`src/rtl/mux_scan_ctrl.sv`:
```
// Scan sequencer for a shared 8-to-1 mux: walks the unmasked channels, samples each
// after a settle dwell, and publishes an atomic snapshot plus change mask.
module mux_scan_ctrl #(
  parameter int SETTLE_CYCLES = 1
) (
  input  logic       clock,
  input  logic       reset_n,
  input  logic       start,
  input  logic       abort,
  input  logic [7:0] mask,
  output logic [2:0] mux_sel,
  output logic       mux_enable_n,
  input  logic       mux_out,
  output logic       busy,
  output logic       done,
  output logic [7:0] snapshot,
  output logic [7:0] changed
);

  localparam logic [3:0] SETTLE = 4'(SETTLE_CYCLES);

  typedef enum logic [1:0] {IDLE, DWELL, FINISH} state_t;

  state_t     state_reg, state_next;
  logic [2:0] sel_reg, sel_next;
  logic       en_n_reg, en_n_next;
  logic       busy_reg, busy_next;
  logic       done_reg, done_next;
  logic [7:0] snapshot_reg, snapshot_next;
  logic [7:0] changed_reg, changed_next;
  logic [7:0] shadow_reg, shadow_next;
  logic [7:0] mask_q_reg, mask_q_next;
  logic [3:0] cnt_reg, cnt_next;

  logic       first_valid, next_valid;
  logic [2:0] first_ch, next_ch;

  // First channel comes from the live mask (mask_q is being loaded on the same edge);
  // subsequent channels come from the latched mask.
  always_comb begin
    first_valid = 1'b0;
    first_ch    = 3'd0;
    next_valid  = 1'b0;
    next_ch     = 3'd0;
    for (int i = 7; i >= 0; i--) begin
      if (!mask[i]) begin
        first_valid = 1'b1;
        first_ch    = 3'(i);
      end
      if (!mask_q_reg[i] && (i > int'(sel_reg))) begin
        next_valid = 1'b1;
        next_ch    = 3'(i);
      end
    end
  end

  always_comb begin
    state_next    = state_reg;
    sel_next      = sel_reg;
    en_n_next     = en_n_reg;
    busy_next     = busy_reg;
    done_next     = 1'b0;
    snapshot_next = snapshot_reg;
    changed_next  = changed_reg;
    shadow_next   = shadow_reg;
    mask_q_next   = mask_q_reg;
    cnt_next      = cnt_reg;

    case (state_reg)
      IDLE, FINISH: begin
        en_n_next = 1'b1;
        busy_next = 1'b0;
        if (state_reg == FINISH) begin
          snapshot_next = shadow_reg;
          changed_next  = (shadow_reg ^ snapshot_reg) & ~mask_q_reg;
          state_next    = IDLE;
        end
        if (start && !abort) begin
          // Seed from the snapshot as it will be after this edge, so back-to-back
          // scans compare against the scan that just finished.
          mask_q_next = mask;
          shadow_next = snapshot_next;
          busy_next   = 1'b1;
          cnt_next    = 4'd0;
          if (first_valid) begin
            sel_next   = first_ch;
            en_n_next  = 1'b0;
            state_next = DWELL;
          end else begin
            busy_next  = 1'b0;
            done_next  = 1'b1;
            state_next = FINISH;
          end
        end
      end

      DWELL: begin
        if (abort) begin
          en_n_next  = 1'b1;
          busy_next  = 1'b0;
          state_next = IDLE;
        end else if (cnt_reg == SETTLE) begin
          shadow_next[sel_reg] = mux_out;
          if (next_valid) begin
            sel_next = next_ch;
            cnt_next = 4'd0;
          end else begin
            en_n_next  = 1'b1;
            busy_next  = 1'b0;
            done_next  = 1'b1;
            state_next = FINISH;
          end
        end else begin
          cnt_next = cnt_reg + 4'd1;
        end
      end

      default: begin
        en_n_next  = 1'b1;
        busy_next  = 1'b0;
        state_next = IDLE;
      end
    endcase
  end

  always_ff @(posedge clock or negedge reset_n) begin
    if (!reset_n) begin
      state_reg    <= IDLE;
      sel_reg      <= 3'd0;
      en_n_reg     <= 1'b1;
      busy_reg     <= 1'b0;
      done_reg     <= 1'b0;
      snapshot_reg <= 8'd0;
      changed_reg  <= 8'd0;
      shadow_reg   <= 8'd0;
      mask_q_reg   <= 8'd0;
      cnt_reg      <= 4'd0;
    end else begin
      state_reg    <= state_next;
      sel_reg      <= sel_next;
      en_n_reg     <= en_n_next;
      busy_reg     <= busy_next;
      done_reg     <= done_next;
      snapshot_reg <= snapshot_next;
      changed_reg  <= changed_next;
      shadow_reg   <= shadow_next;
      mask_q_reg   <= mask_q_next;
      cnt_reg      <= cnt_next;
    end
  end

  assign mux_sel      = sel_reg;
  assign mux_enable_n = en_n_reg;
  assign busy         = busy_reg;
  assign done         = done_reg;
  assign snapshot     = snapshot_reg;
  assign changed      = changed_reg;

endmodule

```
`config.mk`:
```
export PLATFORM = ihp-sg13g2
export DESIGN_NAME = mux_scan_ctrl
export DESIGN_NICKNAME = d
export VERILOG_FILES = /design/src/rtl/mux_scan_ctrl.sv
export SDC_FILE = /design/constraint.sdc
export NUM_CORES = 1
export LEC_CHECK = 0
export ABC_AREA = 1
export BUFFER_PORTS_ARGS = -buffer_cell sg13g2_buf_4
export CAP_MARGIN = 40
export CORE_MARGIN = 17
export CORE_UTILIZATION = 30
export CTS_BUF_LIST = sg13g2_buf_8
export CTS_CLUSTER_SIZE = 8
export DETAILED_ROUTE_END_ITERATION = 7
export PLACE_DENSITY = 0.56
export SYNTH_ARGS = -nofsm -noshare
export SYNTH_HDL_FRONTEND = slang
export SYNTH_SLANG_ARGS = --single-unit
```
`constraint.sdc`:
```
create_clock -name clock -period 1 [get_ports clock]
set_input_delay 0.3 -clock clock [delete_from_list [all_inputs] [get_ports clock]]
set_output_delay 0.3 -clock clock [all_outputs]
set_load 0.02 [all_outputs]
```
==> results of run 1 <==
what timing repair did:
item                                    4_1_cts  5_1_grt
gates cloned                                  0        0
setup buffers                                11        6
endpoints found under the setup margin       14       23
gates resized for setup                      10       23
pin swaps                                     5        3
tightest hold or removal path, cell delays in order, from the launching register on:
cell             delay [ns]
sg13g2_dfrbpq_1        0.18
sg13g2_nand2b_1        0.04
sg13g2_nand2_1         0.04
metal layers:
metal   global-route usage (%)  routed length (um)
Metal2                    12.8                4480
Metal5                       0                  30
Metal3                    8.25                3630
Metal4                       0                  71
layout make-up:
class                           instances  share of cell area [%]
Multi-Input combinational cell        192                    32.1
Inverter                               29                    2.99
Clock inverter                          7                   0.661
Sequential cell                        44                    37.5
Clock buffer                            9                    3.68
Timing Repair Buffer                  132                    23.0
logic make-up after synthesis:
family | after synthesis | synth area share (%)
buf+inv | 38 | 6.35
simple gates | 122 | 24.0
compound gates | 52 | 11.4
flops | 44 | 51.3
mux | 9 | 3.89
xor+xnor | 9 | 3.11
Yosys cell counts:
library cell,count,area (um2)
sg13g2_nor2_2,3,32.7
sg13g2_nand2b_1,8,72.6
sg13g2_nand2_1,54,392
sg13g2_nor2_1,24,174
sg13g2_buf_1,6,43.5
sg13g2_xor2_1,6,87.1
sg13g2_buf_8,2,47.2
sg13g2_a21oi_1,24,218
sg13g2_nand4_1,1,10.9
sg13g2_o21ai_1,24,218
sg13g2_nor3_2,1,16.3
sg13g2_xnor2_1,3,43.5
sg13g2_nand3_1,15,136
sg13g2_or2_1,1,9.07
sg13g2_dfrbpq_1,44,2160
sg13g2_nor3_1,3,27.2
sg13g2_a22oi_1,4,43.4
sg13g2_mux2_1,9,163
sg13g2_nand2b_2,1,14.5
sg13g2_inv_2,2,14.5
sg13g2_nor2b_1,1,9.07
sg13g2_inv_1,27,147
sg13g2_buf_4,1,14.5
sg13g2_nand3b_1,2,25.4
sg13g2_nand2_2,8,87.1
stage by stage:
step / instances / cell area [um2] / setup slack [ns]
after floorplan: 274 / 4230 / -0.0124
after global placement: 379 / 5230 / -0.0999
after detailed placement: 380 / 5230 / -0.114
after CTS: 407 / 5630 / -0.0730
after global routing: 413 / 5760 / -0.158
final: 413 / 5760 / -0.0569
final timing paths:
check                                   from            end  slack (ns)
worst max-delay path              mux_sel[1]  shadow_reg[0]       -0.06
worst min-delay path            mux_enable_n   mux_enable_n        0.29
worst max register to register    mux_sel[1]  shadow_reg[0]       -0.06
worst min register to register  mux_enable_n   mux_enable_n        0.29
max in group asynchronous            reset_n     changed[6]        0.27
min in group asynchronous            reset_n   state_reg[1]        0.35
power breakdown:
group / internal, mW / switching, mW / total, mW
registers: 2.95 / 0.229 / 3.17
clock network: 0.682 / 0.463 / 1.15
logic: 0.934 / 0.902 / 1.84
==> results by group, run 1 <==
STA
  – Finish-stage setup viols: 13
  – Final hold violation count: 0
  – Measured slew at the worst slew-check pin: 0.213 ns
  – RSZ-0062 raised after global routing: true
  – Achievable frequency: 0.946 GHz
  – Worst clock skew: 0.00391 ns
  – Worst hold slack across all endpoints: 0.293 ns
  – Setup TNS after final layout: -0.554 ns
  – Number of max-slew violations in the final report: 0
  – Max-fanout violation count: 0
  – Worst slew margin relative to its limit: 91.5%
  – Final worst-path setup slack: -0.0569 ns
  – Final cycle utilization of the critical path: 106%
  – Tmin final: 1.06 ns

Status
  – Violated checks: setup timing
  – Run status: finished with violations

Finish
  – Number of antenna repair diodes: 0
  – Final nets: 421
  – Fin util: 43.2%
  – Highest-count cells in the layout ignoring fill and taps: 79 x sg13g2_buf_1, 46 x sg13g2_nand2_1, 40 x sg13g2_dfrbpq_1
  – Register area: 2160 um2
  – Area used by multi-input combinational logic: 1850 um2
  – Layout overhead on the synthesized area: 37.1%
  – Filler Cell Count: 858
  – Most frequent standard cell in the layout excluding fill and tap cells: sg13g2_buf_1
  – Share of final-layout standard cells stronger than drive strength 1: 24.0%

CTS
  – H-tree levels: 3
  – Worst-Skew Late Latency: 0.18 ns
  – Clock transition time at the flip-flop clock pins of the worst setup and hold paths: 0.03 ns
  – TritonCTS clock tree: done
  – Clock buffer count from CTS: 9
  – # clock sinks: 44
  – Number of buffers on the longest clock path: 2
  – CTS Root Buffer Type: sg13g2_buf_8
  – Hold buffer count at CTS: 0

Drt
  – Starting DRT DRC Count: 107
  – Residual antenna-violating net count after detailed routing: 0
  – Post-detailed-route via-to-cell ratio: 5.11
  – Via Count: 2111
  – DRC Markers: 0
  – Routed wirelength normalized by instance count: 19.9 um
  – Final wirelength: 8220 um
  – Length of the first detailed-routing pass in iterations: 4

Synthesis
  – Number of flip-flops and latches in the synthesized netlist: 44
  – Syn nets: 287
  – Sequential share of the synthesized area: 51.3%
  – Gate Count Post-Synth: 274
  – Yosys warning count: 1
  – Combined area of all synthesized cells: 4200 um2
  – Distinct cells, synth: 25
  – Average cell area after synthesis: 15.3 um2

Setup path
  – CP Depth: 10
  – CP endpoint kind: flop
  – Element type at the critical path start: flop
  – Slowest cell on crit path: sg13g2_dfrbpq_2
  – WP data arrival: 1.11 ns
  – Worst EP required: 1.05 ns
  – FF-to-FF path depth: 10
  – Crit-path cells: buf_1 > buf_1 > nor3_2 > buf_1 > buf_1 > buf_1 > buf_1 > nor2_1 > o21ai_1 > o21ai_1
  – Critical path class: flop to flop
  – Top Family by Delay on Critical Path: buffers and inverters
  – Critical Path Fanout Max: 6
  – CP dominant cell by count: sg13g2_buf_1
  – Sum of buffers and inverters on the critical path: 6
  – Largest stage delay on the critical path: 0.21 ns

Power
  – Max VDD drop: 11.2 mV
  – Static power due to leakage: 501 nW
  – Power per cell area: 1070 nW/um2
  – Final total power: 6.16 mW

Die
  – # IOs: 35
  – Height of the die: 152 um
  – Initial cell density of the core: 31.5%
  – Core region area: 13300 um2
  – Row Count: 30
  – Area of the die: 23200 um2
  – Well tap count: 0
  – Die width: 152 um

Min path
  – Worst hold path type: flop to flop
  – WHS Path Cells: 2

GRT
  – Largest net degree at the start of global routing: 9
  – First-pass GRT wire length: 13400 um
  – All-layer global routing usage: 5.13%
  – Number of global-route vias before repair: 2200
  – Initial antenna violation count: 0
  – Remaining global-route overflow: 0

Flow run
  – Max Cap Viol: 0

Placement
  – HPWL after DPL: 6510 um
  – Routability congestion estimate from global placement: 0.476
  – Port-buffer cells: 34
No activity file was read; power rests on OpenSTA's default activity.
==> run 2, diff against run 1 <==
--- a/config.mk
+++ b/config.mk
@@ -9,11 +9,11 @@
 export BUFFER_PORTS_ARGS = -buffer_cell sg13g2_buf_4
 export CAP_MARGIN = 40
 export CORE_MARGIN = 17
-export CORE_UTILIZATION = 30
+export CORE_UTILIZATION = 53
 export CTS_BUF_LIST = sg13g2_buf_8
 export CTS_CLUSTER_SIZE = 8
 export DETAILED_ROUTE_END_ITERATION = 7
-export PLACE_DENSITY = 0.56
+export PLACE_DENSITY = 0.86
 export SYNTH_ARGS = -nofsm -noshare
 export SYNTH_HDL_FRONTEND = slang
 export SYNTH_SLANG_ARGS = --single-unit
==> run 2 against run 1 <==
Net effect: design area up 1.2%; critical path depth unchanged; combinational power up 9%; the flow still finishes with violations (setup timing); hold slack worse by 0.0011 ns; setup slack worse by 0.076 ns; register-to-register slack worse by 0.08 ns; routed wire length up 20%; non-clock buffer count down 5; global-route usage up 3.3 points; clock skew up 0.0019 ns; via count up 15%; count of clock-buffer cells in the layout unchanged.
==> results by group, run 2 (synthesis gave the netlist of run 1 again) <==
Status
  – Run status: finished with violations
  – Violated checks: setup timing

Drt
  – Final wirelength: 9890 um
  – DRC Markers: 0
  – Length of routed wiring on Metal2: 5120 um
  – Routed wirelength normalized by instance count: 24.4 um
  – Residual antenna-violating net count after detailed routing: 0
  – Starting DRT DRC Count: 233
  – Total length of routed Metal4 wires: 1070 um
  – Routed Metal3 length: 3680 um
  – Length of the first detailed-routing pass in iterations: 5
  – Via Count: 2424
  – Post-detailed-route via-to-cell ratio: 5.99

STA
  – Measured slew at the worst slew-check pin: 0.205 ns
  – RSZ-0062 raised after global routing: true
  – Final cycle utilization of the critical path: 113%
  – Final worst-path setup slack: -0.133 ns
  – Number of max-slew violations in the final report: 0
  – Max-fanout violation count: 0
  – Finish-stage setup viols: 21
  – Worst clock skew: 0.00585 ns
  – Tmin final: 1.13 ns
  – Final hold violation count: 0
  – Achievable frequency: 0.883 GHz
  – Worst slew margin relative to its limit: 91.8%

CTS
  – Hold buffer count at CTS: 0
  – TritonCTS clock tree: done
  – H-tree levels: 3
  – Number of buffers on the longest clock path: 2
  – Clock buffer count from CTS: 9
  – CTS Root Buffer Type: sg13g2_buf_8
  – # clock sinks: 44
  – Clock transition time at the flip-flop clock pins of the worst setup and hold paths: 0.03 ns
  – Worst-Skew Late Latency: 0.17 ns

GRT
  – First-pass GRT wire length: 14400 um
  – Initial antenna violation count: 0
  – Largest net degree at the start of global routing: 9
  – Remaining global-route overflow: 0
  – Number of global-route vias before repair: 2278
  – All-layer global routing usage: 8.41%

Finish
  – Share of final-layout standard cells stronger than drive strength 1: 30.4%
  – Area of all placed cells without fillers: 5830 um2
  – Highest-count cells in the layout ignoring fill and taps: 71 x sg13g2_buf_1, 42 x sg13g2_nand2_1, 38 x sg13g2_dfrbpq_1
  – Final nets: 416
  – Layout overhead on the synthesized area: 38.8%
  – Most frequent standard cell in the layout excluding fill and tap cells: sg13g2_buf_1
  – Fin util: 76.0%
  – Number of antenna repair diodes: 0
  – Filler Cell Count: 298

Min path
  – Worst hold path type: flop to flop

Setup path
  – Critical Path Fanout Max: 4
  – Worst EP required: 1.05 ns
  – Slowest cell on crit path: sg13g2_dfrbpq_2
  – Setup slack on the worst flop-to-flop path: -0.13 ns
  – Top Family by Delay on Critical Path: simple AND/OR/NAND/NOR gates
  – Element type at the critical path start: flop
  – Crit-path cells: inv_4 > nor2_2 > buf_2 > nand2_2 > nor2_2 > buf_2 > o21ai_1 > nand2_1 > nor2_2 > a21oi_2
  – CP dominant cell by count: sg13g2_nor2_2
  – Sum of buffers and inverters on the critical path: 3
  – WP data arrival: 1.18 ns
  – CP endpoint kind: flop
  – Critical path class: flop to flop
  – Largest stage delay on the critical path: 0.20 ns

Die
  – Die width: 123 um
  – Initial cell density of the core: 54.7%
  – Height of the die: 123 um
  – Well tap count: 0
  – Core region area: 7680 um2
  – # IOs: 35
  – Area of the die: 15100 um2
  – Row Count: 23

Flow run
  – Max Cap Viol: 0

Placement
  – Routability congestion estimate from global placement: 0.497
  – Port-buffer cells: 34
  – Cell Area, Placed: 5220 um2
  – HPWL after DPL: 6460 um

Power
  – Static power due to leakage: 170 nW
  – Power per cell area: 1090 nW/um2
  – Max VDD drop: 15.6 mV
==> run 2: cell count changes in the layout (fill, tap and decap cells not counted) <==
cell             before  now
sg13g2_nand2_2       16   20
sg13g2_nor2_2         4   13
sg13g2_dfrbpq_1      40   38
sg13g2_nand2_1       46   42
sg13g2_dfrbpq_2       4    6
sg13g2_inv_2          2    4
sg13g2_nor2b_1        1    0
sg13g2_a21oi_1       17   14
sg13g2_inv_1         32   27
sg13g2_buf_8         15   18
sg13g2_nor2_1        23   14
sg13g2_buf_1         79   71
sg13g2_a21oi_2        7   10
sg13g2_nor2b_2        0    1
==> run 2: cell type report <==
class / count / area (um2) / share of cell area, %
repair buffers: 127 / 1340 / 23.0
flip-flops and latches: 44 / 2170 / 37.1
multi-input cells: 192 / 1920 / 32.9
inverters: 29 / 176 / 3.02
clock inverters: 4 / 21.8 / 0.373
clock buffers: 9 / 212 / 3.64
==> run 2: power breakdown <==
part | switching, mW | internal, mW
Combinational | 1.07 | 0.945
Clock | 0.451 | 0.673
Sequential | 0.275 | 2.95
==> run 2: final timing paths <==
kind	endpoint	from	depth (start not counted)
max	mux_sel[2]	state_reg[0]	10
min	changed[0]	changed[0]	2
max reg2reg	mux_sel[2]	state_reg[0]	10
min reg2reg	changed[0]	changed[0]	2
max in group asynchronous	changed[1]	reset_n	2
min in group asynchronous	changed[5]	reset_n	1
==> run 2: layer usage <==
layer	vias up	track usage (%)	share of wire (%)
Metal5	-	0	0.14
Metal1	1196	-	-
Metal2	1070	23.9	52
Metal3	156	11.2	37
Metal4	2	0.369	11
==> run 2: what timing repair did <==
item / 4_1_cts / 5_1_grt
endpoints found under the setup margin: 15 / 22
setup buffers: 15 / 11
pin swaps: 8 / 13
gates resized for setup: 29 / 24
==> run 2: metrics by stage <==
| step | setup WS [ns] | setup TNS (ns) | total power, mW | instances | hold WS (ns) |
|---|---|---|---|---|---|
| 3_3_place_gp | -0.102 | -0.758 | 4.67 | 371 | 0.279 |
| 2_1_floorplan | -0.0124 | -0.0450 | 4.10 | 274 | 0.265 |
| 6_report | -0.133 | -1.49 | 6.36 | 405 | 0.292 |
| 5_1_grt | -0.212 | -2.69 | 6.64 | 405 | 0.312 |
| 3_5_place_dp | -0.157 | -1.28 | 4.76 | 371 | 0.282 |
| 4_1_cts | -0.0285 | -0.180 | 6.09 | 398 | 0.291 |
==> run 2: tightest hold or removal path, delay by kind of cell, from the launching register on <==
| kind | cells | cell delay, ns |
|---|---|---|
| AND/OR/NAND/NOR | 1 | 0.04 |
| AO/OA/AOI/OAI | 1 | 0.04 |
| flip-flops | 1 | 0.18 |
